<file path="config.mk">
export PLATFORM = asap7
export DESIGN_NAME = step_sequencer
export DESIGN_NICKNAME = d
export VERILOG_FILES = /design/src/rtl/step_sequencer.sv
export SDC_FILE = /design/constraint.sdc
export NUM_CORES = 1
export LEC_CHECK = 0
export ABC_CLOCK_PERIOD_IN_PS = 250
export BUFFER_PORTS_ARGS = -buffer_cell BUFx2_ASAP7_75t_R
export CAP_MARGIN = 20
export CORE_MARGIN = 1.5
export CORE_UTILIZATION = 30
export CORNER = TC
export CTS_BUF_LIST = BUFx2_ASAP7_75t_R
export CTS_CLUSTER_DIAMETER = 20
export DETAILED_ROUTE_END_ITERATION = 12
export HOLD_SLACK_MARGIN = 8.0
export PLACE_DENSITY_LB_ADDON = 0.2
export SLEW_MARGIN = 5
export SYNTH_ARGS = -nofsm -noshare
export SYNTH_HDL_FRONTEND = slang
export SYNTH_SLANG_ARGS = --single-unit
</file>
<file path="constraint.sdc">
# times in ps, capacitances in fF
create_clock -name clk -period 250 [get_ports clk]
set_input_delay 25 -clock clk [delete_from_list [all_inputs] [get_ports clk]]
set_output_delay 25 -clock clk [all_outputs]
set_load 2 [all_outputs]
</file>
<file path="src/rtl/step_sequencer.sv">
// step_sequencer: self-timed step counter walking cnt 1..NUM_STEPS with DWELL cycles per step
// and a one-hot step decode; supports looping, pause and abort.
module step_sequencer #(
    parameter int NUM_STEPS = 6,
    parameter int CNT_W     = 3,
    parameter int DWELL     = 1
) (
    input  logic                 clk,
    input  logic                 reset,
    input  logic                 start,
    input  logic                 pause,
    input  logic                 abort,
    input  logic                 loop_en,
    output logic [CNT_W-1:0]     cnt,
    output logic [NUM_STEPS-1:0] step_out,
    output logic                 busy,
    output logic                 done,
    output logic                 wrap
);
    localparam int              TW   = DWELL > 1 ? $clog2(DWELL) : 1;
    localparam logic [TW-1:0]    TMAX = TW'(DWELL - 1);
    localparam logic [CNT_W-1:0] LAST = CNT_W'(NUM_STEPS);
    logic [TW-1:0]    tmr, tmr_n;
    logic [CNT_W-1:0] cnt_n;
    logic             done_n, wrap_n;
    always_ff @(posedge clk or posedge reset) begin
        if (reset) begin
            cnt  <= '0;
            tmr  <= '0;
            done <= 1'b0;
            wrap <= 1'b0;
        end else begin
            cnt  <= cnt_n;
            tmr  <= tmr_n;
            done <= done_n;
            wrap <= wrap_n;
        end
    end
    // cnt itself is the state: 0 = idle, nonzero = running (held while paused)
    always_comb begin
        cnt_n  = cnt;
        tmr_n  = tmr;
        done_n = 1'b0;
        wrap_n = 1'b0;
        if (cnt == '0) begin
            if (start && !abort) begin
                cnt_n = CNT_W'(1);
                tmr_n = '0;
            end
        end else if (abort) begin
            cnt_n = '0;
            tmr_n = '0;
        end else if (!pause) begin
            if (tmr == TMAX) begin
                tmr_n = '0;
                if (cnt < LAST) begin
                    cnt_n = cnt + 1'b1;
                end else if (cnt == LAST && loop_en) begin
                    cnt_n  = CNT_W'(1);
                    wrap_n = 1'b1;
                end else begin
                    // out-of-range cnt also lands here and is forced idle without done
                    cnt_n  = '0;
                    done_n = cnt == LAST;
                end
            end else begin
                tmr_n = tmr + 1'b1;
            end
        end
    end
    for (genvar i = 0; i < NUM_STEPS; i++) begin : g_dec
        assign step_out[i] = cnt == CNT_W'(i + 1);
    end
    assign busy = cnt != '0;
endmodule

</file>
==> flow_summary.rst, run 1 <==
.. list-table::
   :header-rows: 1

   * - Metric
     - Value
   * - Total area of multi-input combinational cells
     - 2.46 um2
   * - Commonest non-fill, non-tap cell in the layout
     - BUFx2_ASAP7_75t_R
   * - Total of cells resized after clock tree synthesis
     - 0
   * - Most used DFF post-synth
     - DFFASRHQNx1_ASAP7_75t_R
   * - First-iteration detailed-routing DRC count
     - 3
   * - Final hold violation count
     - 0
   * - DRT M2 WL
     - 48 um
   * - Global-route wire length before repair
     - 189 um
   * - Yosys warnings
     - 1
   * - Number of ports placed on the die boundary
     - 18
   * - Filler-free cell count of the finished design
     - 97
   * - Placer Congestion
     - 0.512
   * - Post-layout nets
     - 74
   * - Buffers added on ports
     - 17
   * - Die ar.
     - 52.1 um2
   * - Global-route usage over all layers
     - 2.95%
   * - Cell breakdown of the critical path
     - INVx4, OR3x2, BUFx2
   * - Fraction of registers with async set or reset after synthesis
     - 100%
   * - Clock buffer count from CTS
     - 3
   * - Initial Util
     - 31.7%
   * - Critical path's top delay family
     - flip-flops
   * - Leakage dissipation
     - 0.00619 uW
   * - Run status
     - completed
   * - Final Max Tran Viols
     - 0
   * - Number of search-and-repair iterations in the first detailed-routing pass
     - 2
   * - Setup repair after global routing missed its margin
     - no
   * - Worst-case clock buffer depth
     - 2
   * - Number of sinks driven by the clock tree
     - 5
   * - Syn Area/Cell
     - 0.127 um2
   * - # setup viols final
     - 0
   * - Worst slew pin tran
     - 87.9 ps
   * - Startpoint Class
     - flip-flop
   * - Core area
     - 16.8 um2
   * - Total power per unit cell area
     - 16200 mW/mm2
   * - Required time reported for the critical path endpoint
     - 225 ps
   * - Layout-stage area growth over the synthesis result
     - 43.7%
   * - Chip Width
     - 7.22 um
   * - Worst path max stage delay
     - 92 ps
   * - Final antenna diode count
     - 0
   * - Fin Setup TNS
     - 0 ps
   * - Path type of the worst setup path
     - reg -> out
   * - Max-cap viol count
     - 0
   * - Worst min-delay path class
     - in -> reg
   * - Slowest cell on the critical path
     - DFFASRHQNx1_ASAP7_75t_R
   * - Total number of vias
     - 467
   * - Clock slew at reported path FFs
     - 13 ps
   * - HPWL after DPL
     - 91.1 um
   * - Number of library cell types mapped by synthesis
     - 21
   * - Worst voltage drop across the vdd grid
     - 2.80 mV
   * - Most used cells in the layout excluding fill and tap cells
     - 22 x BUFx2_ASAP7_75t_R, 9 x AND3x1_ASAP7_75t_R, 5 x INVx1_ASAP7_75t_R, 5 x DFFASRHQNx1_ASAP7_75t_R, 5 x TIEHIx1_ASAP7_75t_R
   * - CP max FO
     - 9
   * - Endpoint arrival time on the critical path
     - 210 ps
   * - DRC violation count after routing
     - 0
   * - Routed wire length on M3
     - 42 um
   * - Clk Tree Root Cell
     - BUFx2_ASAP7_75t_R
   * - Final ANT Viol Nets
     - 0
   * - Placement-stage worst setup slack
     - 45.7 ps
   * - H-Tree Level Count
     - 1
   * - Floorplan row count
     - 15
   * - Share of the clock period used by the worst path after layout
     - 93.9%
   * - Register area share after synthesis
     - 35.5%
   * - Fill cells
     - 102
   * - Clock skew after layout
     - 1.50 ps
   * - Crit path time final
     - 235 ps
   * - Crit end category
     - primary output
   * - Post-Synthesis Cell Area
     - 5.34 um2
   * - Total power
     - 124 uW
   * - Reg area
     - 1.90 um2
   * - #FFs+latches synth
     - 5
   * - Achievable clock frequency
     - 4260 MHz
   * - Cell count after synthesis
     - 42
   * - Pin count of the biggest net entering global routing
     - 11
   * - Ratio of cells with drive above 1 in the final layout
     - 52.2%
   * - Max transition margin
     - 72.5%
   * - TritonCTS clock tree
     - done
   * - Setup slack of the critical path after layout
     - 15.2 ps
   * - M4 WL post-DR
     - 19 um
   * - DRT Wirelength
     - 118 um
   * - Residual overflow from global routing
     - 0
   * - Number of placed instances, taps included
     - 92
   * - Vert. Die Dim
     - 7.22 um
   * - Clock network latency to the later pin of the worst-skew pair
     - 35 ps
   * - Count of buffering cells on the critical path with inverters included
     - 2
   * - Routed length per placed instance
     - 1.22 um
   * - Number of global-route vias before repair
     - 427
   * - Number of vias per cell after detailed routing
     - 4.81
## kinds of logic after synthesis
group	share of synthesized area, %
and+or+nand+nor	33.1
DFF	35.5
buffers and inverters	17.5
other	0.820
AOI/OAI and AO/OA	13.1
## per-stage QoR
step,hold slack [ps],cell area [um2],util (%)
after floorplan,14.5,5.51,-
after global placement,34.0,7.30,43.4
after detailed placement,34.6,7.30,43.4
after CTS,9.57,7.67,45.5
after global routing,9.69,7.67,45.5
final,10.1,7.67,45.5
## synth_stat cells (2+ instances only)
master	count	area, um2
AND3x1_ASAP7_75t_R	9	0.787
AND5x1_ASAP7_75t_R	2	0.233
AO21x1_ASAP7_75t_R	2	0.175
AO21x2_ASAP7_75t_R	2	0.204
DFFASRHQNx1_ASAP7_75t_R	5	1.90
INVx1_ASAP7_75t_R	5	0.219
NOR2x1_ASAP7_75t_R	2	0.175
OA21x2_ASAP7_75t_R	2	0.204
## registers in the layout (all words and copies together), names as in the netlist
register	flops
done	1
cnt	3
wrap	1
## what timing repair did
item | 4_1_cts | 5_1_grt
hold endpoints to repair | 5 | 0
hold buffers | 1 | 0
setup buffers | 0 | 0
## metal layers
layer  part of all wire (%)  GRT usage [%]  vias up
M2                       41           6.16      246
M7                        0              0        -
M6                        0              0        0
M5                      5.9           2.25        0
M1                        -              -      186
M4                       16           2.45        4
M3                       36           4.10       31
## worst min-delay path, cell delays in order
cell and delay, ps:
BUFx2_ASAP7_75t_R 14, OR3x1_ASAP7_75t_R 13, INVx1_ASAP7_75t_R 6
## power by group
| group | internal, uW | total, uW | switching, uW |
|---|---|---|---|
| sequential | 21.6 | 27.8 | 6.18 |
| clock | 16.0 | 25.7 | 9.72 |
| combinational | 35.0 | 70.6 | 35.6 |
## area by class of cell
class / count / area share [%]
flip-flops and latches: 5 / 24.7
clock buffers: 4 / 3.80
tie cells: 5 / 2.85
repair buffers: 19 / 18.3
inverters: 8 / 6.84
multi-input cells: 26 / 32.1
well taps: 30 / 11.4
## worst paths after layout
| check | end | cells past startpoint | slack, ps | startpoint |
|---|---|---|---|---|
| worst max-delay path | busy | 3 | 15 | cnt[2] |
| worst min-delay path | done | 3 | 10 | abort |
| worst max register to register | done | 4 | 42 | cnt[0] |
| worst min register to register | wrap | 1 | 96 | cnt[0] |
| max in group asynchronous | cnt[1] | 3 | 225 | reset |
| min in group asynchronous | wrap | 3 | 13 | reset |
Note: power is estimated with default switching activity, not from simulation.
==> run 2, diff against run 1 <==
ABC_AREA = 1   (was not set)
==> run 2 against run 1 <==
Net effect: cell area increased by 22%; setup slack worse by 6.2 ps; synthesized cell count increased by 21%; first-iteration DRC count stayed put; core utilization fell by 2.1 points; critical path depth stayed put; hold slack better by 1.1 ps; via count up 10%; non-clock buffer count grew 4; wire length grew 10%; critical endpoint is now step_out[1].
==> flow_summary.rst, run 2 <==
.. list-table::
   :header-rows: 1

   * - Metric
     - Value
   * - Run status
     - completed
   * - Biggest area consumer among synthesized cells
     - DFFASRHQNx1_ASAP7_75t_R
   * - Number of global-route vias before repair
     - 526 (+23%)
   * - Commonest non-fill, non-tap cell in the layout
     - BUFx2_ASAP7_75t_R
   * - Path type of the worst setup path
     - reg -> out
   * - Worst min-delay path class
     - in -> reg
   * - Max-cap viol count
     - 0 (unchanged)
   * - Number of placed instances, taps included
     - 106 (+15%)
   * - Total power per unit cell area
     - 20200 mW/mm2 (+24%)
   * - Net Sw Power
     - 92.0 uW (+79%)
   * - Placer Congestion
     - 0.464 (-9.4%)
   * - Highest layer used for signal routing
     - M5
   * - Yosys warnings
     - 1 (unchanged)
   * - Clock slew at reported path FFs
     - 12 ps (about the same)
   * - M4 WL post-DR
     - 10 um (-47%)
   * - Fin Setup TNS
     - 0 ps (unchanged)
   * - Sequential group share of total power
     - 18.7% (-3.7 points)
   * - Final hold violation count
     - 0 (unchanged)
   * - Endpoint of the worst setup timing path
     - step_out[1]
   * - Number of ports placed on the die boundary
     - 18 (unchanged)
   * - Floorplan row count
     - 17 (+2)
   * - Clk Tree Root Cell
     - BUFx2_ASAP7_75t_R
   * - Worst-case clock buffer depth
     - 2 (unchanged)
   * - Total of cells resized after clock tree synthesis
     - 0 (unchanged)
   * - DRC violation count after routing
     - 0 (unchanged)
   * - Synthesized-area fraction occupied by ao, oa, aoi and oai cells
     - 15.0% (+1.9 points)
   * - Startpoint Class
     - flip-flop
   * - Total power
     - 189 uW (+52%)
   * - Clock power frac
     - 13.4% (-7.3 points)
   * - Crit end category
     - primary output
   * - Most instantiated library cell after synthesis
     - AND3x1_ASAP7_75t_R
   * - Final worst hold slack
     - 11.2 ps (+1.09 ps)
   * - Leakage dissipation
     - 0.00711 uW (+15%)
   * - Comb pwr share
     - 67.8% (+11 points)
   * - Final ANT Viol Nets
     - 0 (unchanged)
   * - Endpoint arrival time on the critical path
     - 216 ps (+6 ps)
   * - Setup repair after global routing missed its margin
     - no
   * - Post-layout nets
     - 86 (+16%)
   * - Cell breakdown of the critical path
     - BUFx3, AND3x1, BUFx2
   * - Top cell type's share of synthesized area
     - 28.3% (-7.3 points)
   * - Top reg by flops
     - cnt
   * - Clock skew after layout
     - 1.48 ps (-0.0213 ps)
   * - Placement-stage worst setup slack
     - 38.0 ps (-7.70 ps)
   * - Routed wire length on M3
     - 64 um (+52%)
   * - Area fraction in and, or, nand and nor cells after synthesis
     - 40.7% (+7.6 points)
   * - Required time reported for the critical path endpoint
     - 225 ps (about the same)
   * - DRT Wirelength
     - 130 um (+10%)
   * - Number of sinks driven by the clock tree
     - 5 (unchanged)
   * - CP max FO
     - 6 (-3)
   * - Worst voltage drop across the vdd grid
     - 4.82 mV (+72%)
   * - Buffers added on ports
     - 17 (unchanged)
   * - Fraction of registers with async set or reset after synthesis
     - 100% (unchanged)
   * - Pin count of the biggest net entering global routing
     - 7 (-4)
   * - Endpoint of the worst-slack reg-to-reg timing path
     - cnt[2]
   * - Total area of multi-input combinational cells
     - 3.73 um2 (+51%)
   * - Most used standard cells in the synthesized netlist
     - 7 x AND3x1_ASAP7_75t_R, 6 x INVx1_ASAP7_75t_R, 6 x OAI21x1_ASAP7_75t_R
   * - Global-route usage over all layers
     - 2.89% (-0.058 points)
   * - Global-route wire length before repair
     - 215 um (+14%)
   * - Max transition margin
     - 74.2% (+1.7 points)
   * - Register area share after synthesis
     - 28.3% (-7.3 points)
   * - Number of search-and-repair iterations in the first detailed-routing pass
     - 2 (unchanged)
   * - DRT M2 WL
     - 45 um (-6.3%)
   * - Setup slack of the critical path after layout
     - 9.04 ps (-6.20 ps)
   * - Final antenna diode count
     - 0 (unchanged)
   * - Most used DFF post-synth
     - DFFASRHQNx1_ASAP7_75t_R
   * - Reg area
     - 1.90 um2 (unchanged)
   * - Start point of the critical path
     - cnt[2]
   * - Achievable clock frequency
     - 4150 MHz (-2.6%)
   * - Ratio of cells with drive above 1 in the final layout
     - 48.1% (-4.1 points)
   * - Biggest regs
     - cnt (3), done (1), wrap (1)
   * - Routed length per placed instance
     - 1.15 um (-5.4%)
   * - Clock buffer count from CTS
     - 3 (unchanged)
   * - TritonCTS clock tree
     - done
   * - Worst slew pin tran
     - 82.6 ps (-5.32 ps)
   * - Top area cells in the synthesized netlist
     - DFFASRHQNx1_ASAP7_75t_R 28%, OAI21x1_ASAP7_75t_R 10%, AND3x1_ASAP7_75t_R 9.1%
   * - Final Max Tran Viols
     - 0 (unchanged)
   * - Core area
     - 21.6 um2 (+28%)
   * - Filler-free cell count of the finished design
     - 113 (+16%)
   * - Switching part of the total power
     - 48.8% (+7.3 points)
   * - First-iteration detailed-routing DRC count
     - 3 (unchanged)
   * - Syn Area/Cell
     - 0.132 um2 (+3.5%)
   * - Share of the clock period used by the worst path after layout
     - 96.4% (+2.5 points)
   * - Largest register FFs
     - 3 (unchanged)
   * - Fraction of the mapped netlist area in adder cells
     - 0% (unchanged)
   * - Internal power of the cells
     - 96.6 uW (+33%)
   * - # setup viols final
     - 0 (unchanged)
   * - Cell count after synthesis
     - 51 (+21%)
   * - Fill cells
     - 127 (+25%)
   * - Number of library cell types mapped by synthesis
     - 22 (+4.8%)
   * - Residual overflow from global routing
     - 0 (unchanged)
   * - Initial Util
     - 31.1% (-0.58 points)
   * - Worst setup slack for register-to-register paths
     - 41 ps (about the same)
   * - Die ar.
     - 59.7 um2 (+15%)
   * - Xor/xnor cell area share of the yosys netlist
     - 0% (unchanged)
   * - Crit path time final
     - 241 ps (+6.20 ps)
   * - Worst path max stage delay
     - 89 ps (-2 ps)
   * - Number of vias per cell after detailed routing
     - 4.56 (-5.3%)
   * - HPWL after DPL
     - 113 um (+24%)
   * - Chip Width
     - 7.73 um (+7.1%)
   * - Vert. Die Dim
     - 7.73 um (+7.1%)
   * - Post-Synthesis Cell Area
     - 6.71 um2 (+26%)
   * - Combinational family with the most area after synthesis
     - simple AND/OR/NAND/NOR gates
   * - Startpoint of the lowest-slack register-to-register path
     - cnt[0]
   * - Slowest cell on the critical path
     - DFFASRHQNx1_ASAP7_75t_R
   * - H-Tree Level Count
     - 1 (unchanged)
   * - Clock network latency to the later pin of the worst-skew pair
     - 35 ps (about the same)
   * - Number of cells on the worst reg-to-reg path
     - 4 (unchanged)
   * - Layout-stage area growth over the synthesis result
     - 39.6%
   * - #FFs+latches synth
     - 5 (unchanged)
   * - Most used cells in the layout excluding fill and tap cells
     - 22 x BUFx2_ASAP7_75t_R, 7 x AND3x1_ASAP7_75t_R, 6 x INVx1_ASAP7_75t_R, 6 x OAI21x1_ASAP7_75t_R
   * - Total number of vias
     - 515 (+10%)
[run 2: cell count changes in the layout (fill, tap and decap cells not counted), sizes merged, moves of 2 or more]
cell,delta
OAI21,+6
BUF,+4
NAND2,+4
AO21,-3
NOR2,+3
AND5,-2
[run 2: final cells by class]
cell class	count	area share [%]
multi-input combinational	33	39.9
inverter	9	5.14
sequential	5	20.2
tie	5	2.34
timing repair buffer	23	18.7
tap	34	10.6
clock buffer	4	3.12
[run 2: kinds of logic after synthesis]
kind of cell	after synthesis
and+or+nand+nor	24
buffers and inverters	12
AOI/OAI and AO/OA	9
DFF	5
other	1
[run 2: repair_timing]
item                                    4_1_cts  5_1_grt
endpoints found under the setup margin        0        1
setup buffers                                 0        2
hold buffers                                  1        0
hold endpoints to repair                      5        0
[run 2: power groups by stage]
stage	clock network (uW)	registers, uW	logic (uW)
detailed placement	0	38.2	121
finish	25.3	35.3	128
global route	27.0	36.1	134
CTS	25.5	37.8	122
floorplan	0	28.0	116
global placement	0	37.9	122
[run 2: through the flow]
step	instance area [um2]	utilization [%]
2_1_floorplan	6.88	-
3_3_place_gp	8.82	40.9
3_5_place_dp	8.82	40.9
4_1_cts	9.19	42.6
6_report	9.36	43.4
5_1_grt	9.36	43.4
[run 2: how the worst min path moves through the flow]
stage / slack, ps / cells after the start / endpoint / from
after floorplan: 15 / 1 / cnt[0] / reset
after global routing: 10 / 2 / wrap / loop_en
after detailed placement: 34 / 2 / wrap / reset
after CTS: 10 / 2 / wrap / loop_en
final: 11 / 2 / wrap / loop_en
after global placement: 34 / 2 / cnt[2] / reset
[run 2: metal layers]
layer / up-vias / track usage [%]
M7: - / 0
M6: 0 / 0
M5: 0 / 1.85
M4: 14 / 1.40
M3: 28 / 5.73
M2: 263 / 5.25
M1: 210 / -
[run 2: critical path: cells and delay by family, from the launching register on]
| family | cells | cell delay (ps) |
|---|---|---|
| flip-flops | 1 | 89 |
| AND/OR/NAND/NOR | 1 | 30 |
| buffers and inverters | 2 | 60 |
==> run 3, diff against run 2 <==
ABC_CLOCK_PERIOD_IN_PS = 220   (was 250)
CELL_PAD_IN_SITES_DETAIL_PLACEMENT = 1   (was not set)
CELL_PAD_IN_SITES_GLOBAL_PLACEMENT = 2   (was not set)
CORE_UTILIZATION = 28   (was 30)
clock period = 220 ps   (was 250 ps; I/O delays follow)
==> run 3 against run 2 <==
Net effect: die area is 4.3% higher; sequential cell count is the same; core utilization down 0.074 points; critical path depth increased by 1; sequential power down 12%; clock-buffer cell count unchanged; clock power up 13%; cell area is 3.3% higher; highest routed layer unchanged.
==> flow_summary.rst, run 3 (synthesis gave the netlist of run 2 again) <==
.. list-table::
   :header-rows: 1

   * - Metric
     - Value
   * - Run status
     - completed
   * - Path type of the worst setup path
     - reg -> out
   * - Number of sinks driven by the clock tree
     - 5 (unchanged)
   * - Initial Util
     - 30.1% (-1.0 points)
   * - Chip Width
     - 7.89 um (+2.1%)
   * - Leakage dissipation
     - 0.00769 uW (+8.2%)
   * - Instance area at placement
     - 8.82 um2 (unchanged)
   * - Final worst hold slack
     - 10.4 ps (-0.787 ps)
   * - Endpoint of the worst-slack reg-to-reg timing path
     - cnt[0]
   * - Buffers added on ports
     - 17 (unchanged)
   * - Clock network latency to the later pin of the worst-skew pair
     - 35 ps (about the same)
   * - Total power per unit cell area
     - 23200 mW/mm2 (+15%)
   * - Floorplan row count
     - 17 (unchanged)
   * - Pin count of the biggest net entering global routing
     - 10 (+3)
   * - Worst voltage drop across the vdd grid
     - 5.81 mV (+21%)
   * - Endpoint arrival time on the critical path
     - 191 ps (-25 ps)
   * - Biggest regs
     - cnt (3), done (1), wrap (1)
   * - Number of cells on the worst reg-to-reg path
     - 5 (+1)
   * - Layout-stage area growth over the synthesis result
     - 44.1%
   * - Worst setup slack for register-to-register paths
     - 26 ps (-15 ps)
   * - Ratio of cells with drive above 1 in the final layout
     - 49.4% (+1.3 points)
   * - H-Tree Level Count
     - 1 (unchanged)
   * - Worst-case clock buffer depth
     - 2 (unchanged)
   * - Routed length per placed instance
     - 1.17 um (+2.0%)
   * - Worst path max stage delay
     - 57 ps (-32 ps)
   * - Fin Setup TNS
     - 0 ps (unchanged)
   * - Startpoint Class
     - flip-flop
   * - Largest register FFs
     - 3 (unchanged)
   * - # setup viols final
     - 0 (unchanged)
   * - DRC violation count after routing
     - 0 (unchanged)
   * - Total power
     - 224 uW (+19%)
   * - Die ar.
     - 62.3 um2 (+4.3%)
   * - Share of the clock period used by the worst path after layout
     - 97.0%
   * - Core area
     - 22.3 um2 (+3.4%)
   * - Utilization of the core after routing
     - 43.3% (-0.074 points)
   * - Start point of the critical path
     - cnt[2]
   * - Clock power frac
     - 12.8% (-0.6 points)
   * - Clk Tree Root Cell
     - BUFx2_ASAP7_75t_R
   * - Slowest cell on the critical path
     - DFFASRHQNx1_ASAP7_75t_R
   * - Post-layout nets
     - 88 (+2.3%)
   * - Achievable clock frequency
     - 4690 MHz
   * - Clock buffer count from CTS
     - 3 (unchanged)
   * - Worst slew pin tran
     - 51.8 ps (-30.7 ps)
   * - TritonCTS clock tree
     - done
   * - Final hold violation count
     - 0 (unchanged)
   * - Global-route usage over all layers
     - 2.91% (+0.015 points)
   * - Global-route wire length before repair
     - 225 um (+4.7%)
   * - Commonest non-fill, non-tap cell in the layout
     - BUFx2_ASAP7_75t_R
   * - Vert. Die Dim
     - 7.89 um (+2.1%)
   * - HPWL after DPL
     - 119 um (+5.4%)
   * - Max-cap viol count
     - 0 (unchanged)
   * - Count of buffering cells on the critical path with inverters included
     - 3 (+1)
   * - Clock slew at reported path FFs
     - 12 ps (about the same)
   * - Residual overflow from global routing
     - 0 (unchanged)
   * - Endpoint of the worst setup timing path
     - step_out[5]
   * - Crit path depth
     - 4 (+1)
   * - Number of vias per cell after detailed routing
     - 4.49 (-1.5%)
   * - Crit end category
     - primary output
   * - Max transition margin
     - 83.8% (+9.6 points)
   * - Number of global-route vias before repair
     - 534 (+1.5%)
   * - Most used cells in the layout excluding fill and tap cells
     - 22 x BUFx2_ASAP7_75t_R, 7 x AND3x1_ASAP7_75t_R, 6 x INVx1_ASAP7_75t_R, 6 x OAI21x1_ASAP7_75t_R
   * - Final Instance Area
     - 9.67 um2 (+3.3%)
   * - Switching part of the total power
     - 47.8% (-1.0 points)
   * - Startpoint of the lowest-slack register-to-register path
     - cnt[1]
   * - Net Sw Power
     - 107 uW (+16%)
   * - Required time reported for the critical path endpoint
     - 198 ps (-27 ps)
   * - Cell breakdown of the critical path
     - BUFx4f, INVx2, AND3x4, BUFx2
   * - Final antenna diode count
     - 0 (unchanged)
   * - Clock skew after layout
     - 1.44 ps (-0.0338 ps)
   * - Critical path's top delay family
     - buffers and inverters
   * - Internal power of the cells
     - 117 uW (+21%)
   * - Comb pwr share
     - 73.4% (+5.6 points)
   * - Placer Congestion
     - 0.472 (+1.6%)
   * - Number of search-and-repair iterations in the first detailed-routing pass
     - 2 (unchanged)
   * - Total number of vias
     - 516 (+0.19%)
   * - CP max FO
     - 9 (+3)
   * - Number of ports placed on the die boundary
     - 18 (unchanged)
   * - Worst min-delay path class
     - in -> async
   * - Setup repair after global routing missed its margin
     - no
   * - Sequential group share of total power
     - 13.8% (-4.9 points)
   * - Top reg by flops
     - cnt
   * - DRT Wirelength
     - 135 um (+3.8%)
   * - Final Max Tran Viols
     - 0 (unchanged)
   * - Final ANT Viol Nets
     - 0 (unchanged)
   * - Crit path time final
     - 213 ps
   * - First-iteration detailed-routing DRC count
     - 2 (-1)
run 3: cell count changes in the layout (fill, tap and decap cells not counted), sizes merged:
cell,before,now
BUF,27,29
run 3: tightest hold or removal path: stages:
cell and delay [ps]:
BUFx2_ASAP7_75t_R 15, BUFx2_ASAP7_75t_R 17, INVx1_ASAP7_75t_R 20
run 3: timing repair:
action | 4_1_cts | 5_1_grt
setup buffers | 1 | 2
hold buffers | 2 | 0
endpoints found under the setup margin | 3 | 5
endpoints found under the hold margin | 6 | 0
gates resized for setup | 1 | 4
run 3: worst min-delay path by stage:
stage / startpoint / end / slack [ps] / cells past startpoint
after detailed placement: reset / cnt[1] / 31 / 2
after CTS: reset / cnt[1] / 9 / 3
after floorplan: reset / cnt[0] / 12 / 1
after global placement: reset / cnt[2] / 31 / 2
final: reset / cnt[1] / 10 / 3
after global routing: reset / cnt[2] / 10 / 3
run 3: layout make-up:
cell class,count,area (um2)
inverters,9,0.496
flip-flops and latches,5,1.90
tie cells,5,0.219
fillers,153,12.6
well taps,34,0.991
clock buffers,4,0.292
multi-input cells,33,3.73
repair buffers,25,2.04
run 3: metal layers:
layer / track usage [%] / wire length [um] / up-vias
M7: 0 / 0 / -
M4: 1.65 / 8 / 16
M1: - / - / 214
M2: 5.13 / 47 / 261
M6: 0 / 0 / 0
M3: 5.99 / 67 / 25
M5: 1.47 / 11 / 0
run 3: metrics by stage:
stage / setup slack [ps] / instances
floorplan: 24.1 / 55
global placement: 21.4 / 106
detailed placement: 15.4 / 106
CTS: 1.79 / 113
global route: 0.463 / 115
finish: 6.63 / 115
run 3: power by group through the flow:
stage / clock network, uW / registers [uW] / logic, uW
after floorplan: 0 / 31.8 / 132
after global placement: 0 / 31.7 / 151
after detailed placement: 0 / 32.0 / 150
after CTS: 29.0 / 30.5 / 158
after global routing: 30.3 / 31.1 / 173
final: 28.6 / 30.9 / 164
